`config.mk`:
```
export PLATFORM = asap7
export DESIGN_NAME = ntt_result_reader
export DESIGN_NICKNAME = d
export VERILOG_FILES = /design/src/rtl/ntt_result_reader.sv
export SDC_FILE = /design/constraint.sdc
export NUM_CORES = 1
export LEC_CHECK = 0
export BUFFER_PORTS_ARGS = -buffer_cell BUFx2_ASAP7_75t_R
export CAP_MARGIN = 40
export CORE_MARGIN = 1
export CORE_UTILIZATION = 31
export CORNER = WC
export DETAILED_ROUTE_END_ITERATION = 7
export PLACE_DENSITY = 0.48
export SETUP_SLACK_MARGIN = 2.0
export SYNTH_ARGS = -nofsm -noshare
export SYNTH_HDL_FRONTEND = slang
export SYNTH_SLANG_ARGS = --single-unit
```
`constraint.sdc`:
```
# times in ps, capacitances in fF
create_clock -name clk -period 840 [get_ports clk]
set_input_delay 252 -clock clk [delete_from_list [all_inputs] [get_ports clk]]
set_output_delay 252 -clock clk [all_outputs]
set_load 1 [all_outputs]
```
`src/rtl/ntt_result_reader.sv`:
```
// ntt_result_reader
// Streams a finished polynomial out of the NTT working BRAM. Each read
// fetches a pair of coefficients: even address on port A, odd address on
// port B. A small FIFO absorbs the one-cycle read latency and downstream
// stalls. When enabled, each coefficient gets one canonical correction
// into [0, Q).
module ntt_result_reader #(
    parameter int WIDTH      = 16,
    parameter int ADDR_W     = 8,
    parameter int N          = 256,
    parameter int Q          = 3329,
    parameter int FIFO_DEPTH = 4
) (
    input  logic              clk,
    input  logic              rst_n,
    input  logic              start,
    input  logic              canon_en,
    output logic              busy,
    output logic              done,
    output logic              rd_en,
    output logic [ADDR_W-1:0] raddr_a,
    output logic [ADDR_W-1:0] raddr_b,
    input  logic [31:0]       dout_a,
    input  logic [31:0]       dout_b,
    output logic              m_valid,
    input  logic              m_ready,
    output logic [WIDTH-1:0]  m_data,
    output logic [ADDR_W-1:0] m_index,
    output logic              m_last
);

    localparam int PAIRS  = N / 2;
    localparam int PAIR_W = $clog2(PAIRS) + 1;
    localparam int PTR_W  = $clog2(FIFO_DEPTH);
    localparam int CNT_W  = PTR_W + 1;
    localparam int NEED_W = CNT_W + 2;

    // Modulus widened by two bits so that x+Q and x-Q cannot overflow
    localparam logic signed [WIDTH+1:0] Q_S = (WIDTH + 2)'(Q);

    typedef enum logic [1:0] {
        ST_IDLE,
        ST_RUN,
        ST_DRAIN
    } state_t;

    state_t state_reg, state_next;

    logic [PAIR_W-1:0] pair_reg;      // read pairs issued so far
    logic              pending_reg;   // a read was issued last cycle
    logic              canon_reg;     // canon_en latched at start
    logic              done_reg;
    logic [PTR_W-1:0]  wr_ptr_reg;
    logic [PTR_W-1:0]  rd_ptr_reg;
    logic [CNT_W-1:0]  count_reg;
    logic [ADDR_W-1:0] out_idx_reg;   // index of the coefficient at the FIFO head

    logic [WIDTH-1:0]  fifo_mem [FIFO_DEPTH];

    logic              issue;
    logic              done_set;
    logic              push;
    logic              pop;
    logic              drain_done;
    logic              space_ok;
    logic              start_accept;
    logic [NEED_W-1:0] need;
    logic [WIDTH-1:0]  lane_word [2];

    // Upper BRAM word bits carry nothing for this block
    logic unused_upper;
    assign unused_upper = ^{dout_a[31:WIDTH], dout_b[31:WIDTH]};

    // Slots needed if another read is issued now: the pair it brings plus
    // the pair still in flight. Pops in this cycle are deliberately not
    // credited, which keeps the check independent of m_ready.
    assign need     = {2'b00, count_reg} + (pending_reg ? NEED_W'(4) : NEED_W'(2));
    assign space_ok = (need <= NEED_W'(FIFO_DEPTH));

    assign start_accept = (state_reg == ST_IDLE) && start;
    assign push         = pending_reg;
    assign m_valid      = (count_reg != '0);
    assign pop          = m_valid && m_ready;

    // The FIFO is empty after this edge and nothing more can arrive
    assign drain_done = !pending_reg &&
                        ((count_reg == '0) || ((count_reg == CNT_W'(1)) && pop));

    // Next-state logic plus read-issue and completion decodes
    always_comb begin
        state_next = state_reg;
        issue      = 1'b0;
        done_set   = 1'b0;
        unique case (state_reg)
            ST_IDLE: begin
                if (start) begin
                    state_next = ST_RUN;
                end
            end
            ST_RUN: begin
                if (pair_reg == PAIR_W'(PAIRS)) begin
                    state_next = ST_DRAIN;
                end else if (space_ok) begin
                    issue = 1'b1;
                end
            end
            ST_DRAIN: begin
                if (drain_done) begin
                    state_next = ST_IDLE;
                    done_set   = 1'b1;
                end
            end
            default: begin
                state_next = ST_IDLE;
            end
        endcase
    end

    // FSM state register
    always_ff @(posedge clk or negedge rst_n) begin
        if (!rst_n) begin
            state_reg <= ST_IDLE;
        end else begin
            state_reg <= state_next;
        end
    end

    // Run control: pair counter, in-flight flag, latched mode, done pulse
    always_ff @(posedge clk or negedge rst_n) begin
        if (!rst_n) begin
            pair_reg    <= '0;
            pending_reg <= 1'b0;
            canon_reg   <= 1'b0;
            done_reg    <= 1'b0;
        end else begin
            pending_reg <= issue;
            done_reg    <= done_set;
            if (start_accept) begin
                canon_reg <= canon_en;
                pair_reg  <= '0;
            end else if (issue) begin
                pair_reg <= pair_reg + PAIR_W'(1);
            end
        end
    end

    // FIFO pointers, occupancy and output index; a push adds two entries
    always_ff @(posedge clk or negedge rst_n) begin
        if (!rst_n) begin
            wr_ptr_reg  <= '0;
            rd_ptr_reg  <= '0;
            count_reg   <= '0;
            out_idx_reg <= '0;
        end else begin
            if (push) begin
                wr_ptr_reg <= wr_ptr_reg + PTR_W'(2);
            end
            if (pop) begin
                rd_ptr_reg <= rd_ptr_reg + PTR_W'(1);
            end
            count_reg <= count_reg + (push ? CNT_W'(2) : CNT_W'(0))
                                   - (pop  ? CNT_W'(1) : CNT_W'(0));
            if (start_accept) begin
                out_idx_reg <= '0;
            end else if (pop) begin
                out_idx_reg <= out_idx_reg + ADDR_W'(1);
            end
        end
    end

    assign lane_word[0] = dout_a[WIDTH-1:0];
    assign lane_word[1] = dout_b[WIDTH-1:0];

    // One canonical-correction lane per BRAM port
    genvar gi;
    generate
        for (gi = 0; gi < 2; gi++) begin : g_lane
            logic signed [WIDTH+1:0] x_ext;
            logic [WIDTH-1:0]        res;

            assign x_ext = {{2{lane_word[gi][WIDTH-1]}}, lane_word[gi]};

            // Single correction toward [0, Q) when the run asked for it
            always_comb begin
                res = lane_word[gi];
                if (canon_reg) begin
                    if (x_ext < 0) begin
                        res = WIDTH'(x_ext + Q_S);
                    end else if (x_ext >= Q_S) begin
                        res = WIDTH'(x_ext - Q_S);
                    end
                end
            end
        end
    endgenerate

    // FIFO storage: port A word lands first, port B word right behind it
    always_ff @(posedge clk) begin
        if (push) begin
            fifo_mem[wr_ptr_reg]              <= g_lane[0].res;
            fifo_mem[wr_ptr_reg + PTR_W'(1)]  <= g_lane[1].res;
        end
    end

    assign busy    = (state_reg != ST_IDLE);
    assign done    = done_reg;
    assign rd_en   = issue;
    assign raddr_a = issue ? ADDR_W'({pair_reg, 1'b0}) : '0;
    assign raddr_b = issue ? ADDR_W'({pair_reg, 1'b1}) : '0;
    assign m_data  = m_valid ? fifo_mem[rd_ptr_reg] : '0;
    assign m_index = out_idx_reg;
    assign m_last  = m_valid && (out_idx_reg == ADDR_W'(N - 1));

endmodule

```
==> results of run 1 <==
-- worst reg2reg max path, stage delays in order (launching register included) --
cell	delay, ps
DFFASRHQNx1	194
INVx1	167
OA211x2	124
XNOR2x1	44
AOI21x1	22
-- area by class of cell --
type,instances,area [um2],area share (%)
clock buffer,12,2.00,2.07
timing repair buffer,87,6.46,6.71
clock inverter,4,0.306,0.318
multi-input combinational,474,50.8,52.8
sequential,91,28.9,30.0
tie,28,1.22,1.27
tap,122,3.56,3.69
inverter,69,3.02,3.13
-- worst max path at each step --
stage / from / to / slack, ps / depth (start not counted)
final: pair_reg[6] / raddr_a[1] / 65 / 6
after global routing: pair_reg[6] / raddr_b[1] / 37 / 6
after CTS: pair_reg[6] / raddr_a[1] / 8 / 6
after detailed placement: pair_reg[6] / raddr_a[1] / 126 / 6
after global placement: pair_reg[6] / raddr_b[1] / 127 / 6
after floorplan: pair_reg[3] / raddr_b[0] / 195 / 6
-- metal layers --
metal,GRT usage (%),wire [um],vias to the layer above
M1,-,-,2438
M2,14.4,753,3427
M3,13.3,912,255
M4,1.98,114,51
M5,1.92,74,0
M6,0,0,0
M7,0,0,-
-- where the power goes --
part	total [W]	switching (W)	leakage, nW	internal, W
combinational	0.000332	0.000157	688	0.000174
sequential	0.000214	0.0000351	267	0.000179
clock	0.0000745	0.0000351	43.5	0.0000393
total	0.000621	0.000227	998	0.000392
-- through the flow --
step | total power [W] | utilization, % | hold slack (ps) | std cells
2_1_floorplan | 0.000492 | - | 76.4 | 720
3_3_place_gp | 0.000551 | 34.1 | 80.6 | 871
3_5_place_dp | 0.000554 | 34.1 | 83.0 | 871
4_1_cts | 0.000627 | 34.9 | 82.8 | 887
5_1_grt | 0.000649 | 34.9 | 84.3 | 887
6_report | 0.000621 | 34.9 | 82.4 | 887
-- Yosys cell counts, types with 3 or more instances --
library cell	instances
AND2x2	69
AND3x1	23
AND4x1	13
AND5x1	5
AO21x1	23
AO32x1	3
AOI211x1	5
AOI21x1	58
AOI22x1	3
BUFx2	52
BUFx3	4
DFFASRHQNx1	27
DFFHQNx1	64
INVx1	69
NAND2x1	59
NAND3x1	3
NOR2x1	17
OA211x2	43
OA21x2	33
OA22x2	3
OAI21x1	17
OR2x2	11
OR3x1	21
OR4x1	8
OR5x1	5
XNOR2x1	3
XNOR2x2	26
XOR2x2	13
-- layout by cell type (no fill, tap or decap), drive strengths merged --
master and instances:
OAI22 2, OR2 11, OA211 43, XOR2 13, AOI21 58, AO22 2
AND2 69, DFFHQN 64, OR5 5, INV 73, BUF 99, NOR3 2
XNOR2 29, AO32 3, MAJ 1, TIELO 1, AND5 5, OAI21 17
AO221 1, NOR2 18, AND3 23, AOI211 5, DFFASRHQN 27, OR4 8
OR3 21, TIEHI 27, OA31 1, OA21 33, AO21 23, NAND2 59
AND4 13, OA22 3, AOI22 3, NAND3 3
-- cells by family (layout without fill, tap and decap cells) --
kind of cell,Yosys count,in the layout
simple gates,237,237
compound gates,194,194
buf+inv,127,172
flops,91,91
xor+xnor,42,42
other cells,2,28
fa+ha+maj,1,1
==> load_flow_metrics.sql, run 1 <==
INSERT INTO impl_metrics (metric_group, metric, value, unit) VALUES
('worst_setup_path', 'critPathMaxFanout', '12', ''),
('timing', 'timing_worst_slew_pin_value', '267', 'ps'),
('timing', 'skew', '7.51', 'ps'),
('routing', 'post_drt_via_cell_ratio', '6.96', ''),
('routing', 'avgRoutedWirePerCell', '2.09', 'um'),
('final_layout', 'nFillCells', '1397', ''),
('grt', 'track_usage', '6.49', '%'),
('status', 'run_status', 'finished clean', ''),
('timing', 'postLayoutSetupSlackWorst', '64.6', 'ps'),
('worst_setup_path', 'setup.worst_path.start_class', 'flop', ''),
('clocking', 'cts-hold-fix-buffers', '0', ''),
('floorplan', 'die_width', '18.8', 'um'),
('place', 'routabilityCongestion', '0.529', ''),
('logic_synthesis', 'synth_seq_area_share', '33.1', '%'),
('logic_synthesis', 'fraction_of_post_synthesis_cell_area_in_the_top_cell_type_by_area', '21.4', '%'),
('floorplan', 'die_y', '18.8', 'um'),
('timing', 'rsz0062_at_grt', 'no', ''),
('clocking', 'clk_path_buf_depth', '2', ''),
('routing', 'detail_route.first_pass.iterations', '4', ''),
('worst_setup_path', 'worst-r2r-setup-slack', '264', 'ps'),
('logic_synthesis', 'synth_largest_area_cell', 'DFFHQNx1', ''),
('logic_synthesis', 'ys_seq_elements', '91', ''),
('worst_setup_path', 'critical_path.n_buffers_inverters', '2', ''),
('logic_synthesis', 'post_synth_num_cell_types', '39', ''),
('worst_setup_path', 'critical_path.endpoint_type', 'output pin', ''),
('power', 'max-vdd-ir-drop', '2.00', 'mV'),
('grt', 'grt_start_max_net_pins', '67', ''),
('logic_synthesis', 'syn-mean-instance-area', '0.126', 'um2'),
('timing', 'setup_viol_count_final', '0', ''),
('floorplan', 'ios', '114', ''),
('worst_hold_path', 'hold_depth', '1', ''),
('worst_setup_path', 'reg2reg_to', 'fifo_mem[3][4]', ''),
('routing', 'drt_drc_violations_left', '0', ''),
('floorplan', 'row_count', '61', ''),
('logic_synthesis', 'synthesized_area_fraction_occupied_by_ao_oa_aoi_and_oai_cells', '25.4', '%'),
('worst_setup_path', 'timing.critical_path.cells', 'AND4x1 > AND5x1 > OR3x2 > OR2x2 > INVx1 > BUFx2', ''),
('clocking', 'cts_buffers', '9', ''),
('routing', 'totalWireLength', '1860', 'um'),
('place', 'hpwl_reported_at_the_end_of_detailed_placement', '1360', 'um'),
('worst_hold_path', 'holdPathEnd', 'fifo_mem[0][3]', ''),
('clocking', 'clkSlewWorstSetupHoldPaths', '44', 'ps'),
('final_layout', 'drive_gt1_share', '39.9', '%'),
('logic_synthesis', 'post_synth_instance_area', '87.2', 'um2'),
('worst_hold_path', 'min-delay-start', 'fifo_mem[0][3]', ''),
('routing', 'antenna_violating_nets_post_route', '0', ''),
('worst_setup_path', 'timing.critical_path.arrival', '523', 'ps'),
('clocking', 'clk-insertion-delay-late', '97', 'ps'),
('final_layout', 'num_antenna_cells', '0', ''),
('clocking', 'cts_tree', 'done', ''),
('routing', 'vias', '6171', ''),
('logic_synthesis', 'yosysWarningCount', '1', ''),
('logic_synthesis', 'synth_async_sr_flop_share', '29.7', '%'),
('clocking', 'clockRootBuffer', 'BUFx4', ''),
('final_layout', 'area_growth', '10.4', '%'),
('worst_setup_path', 'critical-path-slowest-cell', 'DFFASRHQNx1', ''),
('final_layout', 'finished_layout_cell_area', '96.3', 'um2'),
('power', 'power_density', '6440', 'nW/um2'),
('timing', 'finalCriticalPeriod', '775', 'ps'),
('power', 'p_leak', '998', 'nW'),
('place', 'placed_area', '94.0', 'um2'),
('routing', 'detailedRoute.firstIterationViolations', '110', ''),
('worst_hold_path', 'worst_hold_path_type', 'flop to flop', ''),
('worst_setup_path', 'rr_startpoint', 'canon_reg', ''),
('logic_synthesis', 'synth_adder_area_share', '0.150', '%'),
('logic_synthesis', 'synth_comb_area_leader', 'compound AO/OA/AOI/OAI gates', ''),
('logic_synthesis', 'postSynth.topFlopCell', 'DFFHQNx1', ''),
('logic_synthesis', 'postSynthCellCount', '694', ''),
('grt', 'first_global_vias', '5917', ''),
('place', 'numPortBuffers', '80', ''),
('floorplan', 'die_area', '352', 'um2'),
('worst_setup_path', 'timing.critical_path.max_delay_family', 'simple AND/OR/NAND/NOR gates', '');
No activity file was read; power rests on OpenSTA's default activity.
==> inputs of run 2 (changes only) <==
==> constraint.sdc (replaced) <==
# times in ps, capacitances in fF
create_clock -name clk -period 840 [get_ports clk]
set_input_delay 252 -clock clk [delete_from_list [all_inputs] [get_ports clk]]
set_output_delay 252 -clock clk [all_outputs]
set_load 10 [all_outputs]
==> run 2 against run 1 <==
  * Count of clock-buffer cells in the layout shrank 1
  * Maximum frequency shrank 3.1%
  * Combinational power grew 32%
  * Sequential share of layout area grew 0.19 points
==> load_flow_metrics.sql, run 2 (same netlist as run 1, synthesis figures left out) <==
INSERT INTO impl_metrics (metric_group, metric, value, unit) VALUES
('status', 'run_status', 'finished clean', ''),
('clocking', 'clk-insertion-delay-late', '96', 'ps'),
('final_layout', 'num_antenna_cells', '0', ''),
('power', 'power_density', '7420', 'nW/um2'),
('routing', 'detailedRoute.firstIterationViolations', '108', ''),
('final_layout', 'nFillCells', '1335', ''),
('worst_setup_path', 'critical_path.n_buffers_inverters', '2', ''),
('timing', 'achievable-frequency', '1.25', 'GHz'),
('worst_setup_path', 'setup.worst_path.start_class', 'flop', ''),
('worst_setup_path', 'timing.critical_path.cells', 'AND4x1 > AND5x1 > OR3x2 > OR2x2 > INVx1 > BUFx2', ''),
('grt', 'grt-ovfl-total', '0', ''),
('routing', 'drt_drc_violations_left', '0', ''),
('final_layout', 'mostFrequentLayoutCell', 'BUFx2', ''),
('timing', 'period_share', '95.2', '%'),
('timing', 'finalCriticalPeriod', '800', 'ps'),
('final_layout', 'total_area_of_multi_input_combinational_cells', '50.8', 'um2'),
('floorplan', 'die_y', '18.8', 'um'),
('timing', 'rsz0062_at_grt', 'no', ''),
('clocking', 'cts-hold-fix-buffers', '0', ''),
('final_layout', 'flip_flop_count_of_the_largest_register_all_copies_and_words_added', '64', ''),
('place', 'numPortBuffers', '80', ''),
('place', 'placed_area', '94.0', 'um2'),
('clocking', 'num_clock_sinks', '91', ''),
('timing', 'skew', '6.82', 'ps'),
('clocking', 'clockRootBuffer', 'BUFx4', ''),
('timing', 'fin_setup_tns', '0', 'ps'),
('routing', 'totalWireLength', '1830', 'um'),
('worst_setup_path', 'critical_path.endpoint_type', 'output pin', ''),
('worst_setup_path', 'timing.critical_path.max_delay_family', 'simple AND/OR/NAND/NOR gates', ''),
('floorplan', 'row_count', '61', ''),
('clocking', 'cts_buffers', '9', ''),
('timing', 'timing.final.max_slew_violations', '0', ''),
('clocking', 'cts-htree-levels', '3', ''),
('worst_setup_path', 'cpPeakStageDelay', '121', 'ps'),
('floorplan', 'die_area', '352', 'um2'),
('grt', 'track_usage', '6.44', '%'),
('worst_setup_path', 'crit_required', '588', 'ps'),
('timing', 'setup_viol_count_final', '0', ''),
('worst_setup_path', 'timing.setup.critical_path_class', 'flop to output pin', ''),
('final_layout', 'drive_gt1_share', '39.9', '%'),
('final_layout', 'layout.nets', '829', ''),
('power', 'max-vdd-ir-drop', '1.53', 'mV'),
('worst_setup_path', 'critical-path-slowest-cell', 'DFFASRHQNx1', ''),
('grt', 'first_global_vias', '5960', ''),
('final_layout', 'register_area', '28.9', 'um2'),
('place', 'hpwl_reported_at_the_end_of_detailed_placement', '1360', 'um'),
('routing', 'detail_route.first_pass.iterations', '4', ''),
('place', 'routabilityCongestion', '0.520', ''),
('timing', 'timing_worst_slew_pin_value', '259', 'ps'),
('final_layout', 'area_growth', '9.69', '%'),
('routing', 'antenna_violating_nets_post_route', '0', ''),
('timing', 'timing.max_slew.rel_slack', '19.1', '%'),
('clocking', 'clk_path_buf_depth', '2', ''),
('floorplan', 'ios', '114', ''),
('floorplan', 'die_width', '18.8', 'um'),
('grt', 'grt_start_max_net_pins', '67', ''),
('timing', 'timing.final.hold_violations', '0', ''),
('final_layout', 'finished_layout_cell_area', '95.7', 'um2'),
('worst_setup_path', 'timing.critical_path.arrival', '548', 'ps'),
('worst_setup_path', 'critPathMaxFanout', '12', ''),
('routing', 'post_drt_via_cell_ratio', '6.89', ''),
('final_layout', 'layout_common_cells', 'BUFx2 (85), INVx1 (69), AND2x2 (69)', ''),
('clocking', 'clkSlewWorstSetupHoldPaths', '43', 'ps'),
('clocking', 'cts_tree', 'done', ''),
('power', 'p_leak', '983', 'nW'),
('grt', 'grt_pass1_wl', '2910', 'um'),
('routing', 'avgRoutedWirePerCell', '2.07', 'um'),
('run', 'max-cap-violations', '0', ''),
('floorplan', 'placeableCoreArea', '276', 'um2'),
('routing', 'vias', '6109', ''),
('floorplan', 'floorplan.initialDensity', '31.6', '%'),
('worst_hold_path', 'worst_hold_path_type', 'flop to flop', '');
[run 2: changes by cell type in the layout (fill, tap and decap cells not counted)]
cell    previous run  this run
BUFx24             2         0
INVx2              1         0
INVx4              0         4
BUFx8              0         1
INVx3              2         1
INVx5              1         0
BUFx5              1         2
BUFx6f             1         0
[run 2: area by class of cell]
type / count / area share (%)
timing repair buffer: 87 / 6.72
clock inverter: 5 / 0.442
inverter: 69 / 3.15
clock buffer: 11 / 1.36
multi-input combinational: 474 / 53.1
sequential: 91 / 30.2
tie: 28 / 1.28
tap: 122 / 3.72
[run 2: final timing paths]
kind / cells after the start / slack [ps] / to / startpoint
worst min register to register: 1 / 85 / fifo_mem[0][3] / fifo_mem[0][3]
worst max-delay path: 6 / 40 / raddr_b[1] / pair_reg[6]
max in group asynchronous: 1 / 614 / count_reg[2] / rst_n
worst min-delay path: 1 / 85 / fifo_mem[0][3] / fifo_mem[0][3]
min in group asynchronous: 1 / 179 / pair_reg[5] / rst_n
worst max register to register: 4 / 270 / fifo_mem[3][7] / canon_reg
[run 2: stage by stage]
stage | worst slack, ps | cells | utilization (%) | power, W | hold slack (ps)
floorplan | 101 | 720 | - | 0.000598 | 76.4
global placement | 103 | 871 | 34.1 | 0.000655 | 86.9
finish | 40.0 | 887 | 34.7 | 0.000710 | 85.2
CTS | 33.1 | 887 | 34.7 | 0.000717 | 87.7
detailed placement | 102 | 871 | 34.1 | 0.000658 | 86.8
global route | 11.7 | 887 | 34.7 | 0.000739 | 89.1
[run 2: what timing repair did]
item | in CTS | in global routing
setup buffers | 0 | 0
setup endpoints to repair | 2 | 0
gates resized for setup | 1 | 0
[run 2: per-layer routing]
layer | up-vias | wire length, um | global-route usage [%]
M1 | 2437 | - | -
M2 | 3378 | 740 | 14.2
M3 | 236 | 923 | 13.7
M4 | 58 | 98 | 1.56
M5 | 0 | 70 | 1.85
M6 | 0 | 0 | 0
M7 | - | 0 | 0
[run 2: report_power, final]
| group | internal [W] | switching, W | leakage (nW) |
|---|---|---|---|
| combinational | 0.000175 | 0.000261 | 687 |
| clock | 0.0000245 | 0.0000350 | 29.1 |
| sequential | 0.000179 | 0.0000350 | 267 |
[run 2: worst reg2reg max path, stage by stage, from the launching register on]
cell and delay, ps:
DFFASRHQNx1 193, INVx1 166, OA211x2 123, XNOR2x1 43, AOI21x1 21
==> inputs of run 3 (changes only) <==
- CAP_MARGIN: 40 -> not set
- PLACE_DENSITY: 0.48 -> 0.57
==> run 3 against run 2 <==
  * Sequential share of layout area decreased by 0.28 points
  * Worst setup slack got worse by 1.5 ps
  * Clock skew increased by 0.77 ps
  * Critical path depth unchanged
  * Core utilization increased by 0.33 points
  * Hold slack improved by 0.43 ps
==> load_flow_metrics.sql, run 3 (same netlist as run 1, synthesis figures left out) <==
INSERT INTO impl_metrics (metric_group, metric, value, unit) VALUES
('final_layout', 'flip_flop_count_of_the_largest_register_all_copies_and_words_added', '64', ''),
('timing', 'period_share', '95.4', '%'),
('routing', 'detail_route.first_pass.iterations', '3', ''),
('clocking', 'clkSlewWorstSetupHoldPaths', '43', 'ps'),
('grt', 'track_usage', '6.04', '%'),
('floorplan', 'die_width', '18.8', 'um'),
('grt', 'first_global_vias', '5563', ''),
('timing', 'rsz0062_at_grt', 'no', ''),
('worst_setup_path', 'reg2reg_to', 'm_index[6]', ''),
('routing', 'detailedRoute.firstIterationViolations', '113', ''),
('worst_setup_path', 'critical_path.endpoint_type', 'output pin', ''),
('worst_setup_path', 'timing.setup.critical_path_class', 'flop to output pin', ''),
('floorplan', 'placeableCoreArea', '276', 'um2'),
('clocking', 'num_clock_sinks', '91', ''),
('worst_setup_path', 'reg2reg_depth', '7', ''),
('worst_hold_path', 'holdPathEnd', 'fifo_mem[0][3]', ''),
('worst_setup_path', 'worst-r2r-setup-slack', '310', 'ps'),
('clocking', 'clk_path_buf_depth', '2', ''),
('timing', 'timing_worst_slew_pin_value', '236', 'ps'),
('final_layout', 'layout.nets', '832', ''),
('final_layout', 'layout_common_cells', 'BUFx2 (89), INVx1 (69), AND2x2 (69)', ''),
('grt', 'grt-ovfl-total', '0', ''),
('place', 'hpwl_reported_at_the_end_of_detailed_placement', '1280', 'um'),
('worst_hold_path', 'worst_hold_path_type', 'flop to flop', ''),
('timing', 'finalCriticalPeriod', '802', 'ps'),
('timing', 'timing.max_slew.rel_slack', '26.4', '%'),
('worst_hold_path', 'min-delay-start', 'fifo_mem[0][3]', ''),
('floorplan', 'die_area', '352', 'um2'),
('timing', 'worst_hold_slack', '85.6', 'ps'),
('place', 'routabilityCongestion', '0.519', ''),
('grt', 'grt_start_max_net_pins', '67', ''),
('timing', 'fin_setup_tns', '0', 'ps'),
('timing', 'postLayoutSetupSlackWorst', '38.5', 'ps'),
('clocking', 'cts_tree', 'done', ''),
('worst_setup_path', 'worst_path_most_repeated_cell', 'BUFx2', ''),
('timing', 'skew', '7.58', 'ps'),
('power', 'power_density', '7500', 'nW/um2'),
('clocking', 'clk-insertion-delay-late', '96', 'ps'),
('final_layout', 'area_growth', '10.7', '%'),
('floorplan', 'die_y', '18.8', 'um'),
('place', 'placed_area', '94.2', 'um2'),
('floorplan', 'ios', '114', ''),
('worst_setup_path', 'crit_required', '588', 'ps'),
('worst_setup_path', 'cpPeakStageDelay', '123', 'ps'),
('worst_setup_path', 'timing.critical_path.arrival', '550', 'ps'),
('final_layout', 'finish.cell_count_without_fillers', '890', ''),
('routing', 'vias', '6076', ''),
('clocking', 'post-cts-setup-buffers', '0', ''),
('place', 'numPortBuffers', '80', ''),
('worst_setup_path', 'critical-path-slowest-cell', 'DFFASRHQNx1', ''),
('worst_setup_path', 'rr_startpoint', 'count_reg[2]', ''),
('timing', 'timing.final.hold_violations', '0', ''),
('clocking', 'cts-hold-fix-buffers', '0', ''),
('final_layout', 'num_antenna_cells', '0', ''),
('routing', 'totalWireLength', '1710', 'um'),
('worst_setup_path', 'timing.critical_path.cells', 'AND4x1 > AND5x1 > OR3x2 > BUFx2 > NOR2x1 > BUFx2', ''),
('final_layout', 'finished_layout_cell_area', '96.6', 'um2'),
('run', 'max-cap-violations', '0', ''),
('final_layout', 'mostFrequentLayoutCell', 'BUFx2', ''),
('status', 'run_status', 'finished clean', ''),
('power', 'max-vdd-ir-drop', '1.96', 'mV'),
('timing', 'setup_viol_count_final', '0', ''),
('clocking', 'cts-htree-levels', '3', ''),
('routing', 'antenna_violating_nets_post_route', '0', ''),
('worst_setup_path', 'critPathMaxFanout', '9', ''),
('place', 'placement.setup.worst_slack', '119', 'ps'),
('routing', 'post_drt_via_cell_ratio', '6.83', ''),
('worst_hold_path', 'hold_depth', '1', ''),
('final_layout', 'nFillCells', '1374', ''),
('place', 'dp_cells', '874', ''),
('routing', 'drt_drc_violations_left', '0', ''),
('worst_setup_path', 'setup.worst_path.start_class', 'flop', ''),
('floorplan', 'row_count', '61', ''),
('floorplan', 'floorplan.initialDensity', '31.6', '%'),
('routing', 'avgRoutedWirePerCell', '1.92', 'um'),
('timing', 'achievable-frequency', '1.25', 'GHz'),
('clocking', 'clockRootBuffer', 'BUFx4', ''),
('clocking', 'cts_buffers', '9', ''),
('clocking', 'postCtsResizedCells', '0', ''),
('final_layout', 'drive_gt1_share', '40.1', '%'),
('grt', 'grt_pass1_wl', '2720', 'um'),
('timing', 'timing.final.max_slew_violations', '0', ''),
('power', 'p_leak', '1000', 'nW');
## run 3: metrics by stage
| stage | util (%) | power (W) |
|---|---|---|
| after global routing | 35.0 | 0.000754 |
| after detailed placement | 34.2 | 0.000655 |
| after CTS | 35.0 | 0.000730 |
| after global placement | 34.2 | 0.000654 |
| after floorplan | - | 0.000598 |
| final | 35.0 | 0.000724 |
## run 3: routing by layer
metal,vias to the layer above,wire (um),GRT usage [%]
M1,2445,-,-
M2,3351,750,14.6
M3,232,769,11.2
M4,48,120,2.03
M5,0,71,1.86
M6,0,0,0
M7,-,0,0
## run 3: area by class of cell
type | count | area [um2] | area share, %
Inverter | 69 | 3.02 | 3.12
Tie cell | 28 | 1.22 | 1.27
Sequential cell | 91 | 28.9 | 29.9
Clock buffer | 15 | 2.30 | 2.38
Multi-Input combinational cell | 474 | 50.8 | 52.6
Tap cell | 122 | 3.56 | 3.68
Timing Repair Buffer | 90 | 6.68 | 6.91
Clock inverter | 1 | 0.0729 | 0.0755
## run 3: worst max-delay path by stage
stage	from	end	depth (start not counted)
after floorplan	pair_reg[6]	raddr_b[0]	6
after CTS	pair_reg[6]	raddr_b[7]	6
after detailed placement	pair_reg[6]	raddr_b[7]	6
final	pair_reg[6]	raddr_b[7]	6
after global routing	pair_reg[6]	raddr_a[4]	6
after global placement	pair_reg[6]	raddr_a[7]	6
## run 3: worst max-delay path, delay by kind of cell (launching register included)
family	cells	cell delay (ps)
buffers and inverters	2	113
and+or+nand+nor	4	214
DFF	1	123
## run 3: power by group
part | switching, W | internal, W | total [W]
Combinational | 0.000259 | 0.000176 | 0.000436
Sequential | 0.0000329 | 0.000179 | 0.000212
Clock | 0.0000341 | 0.0000423 | 0.0000764
Total | 0.000326 | 0.000397 | 0.000724
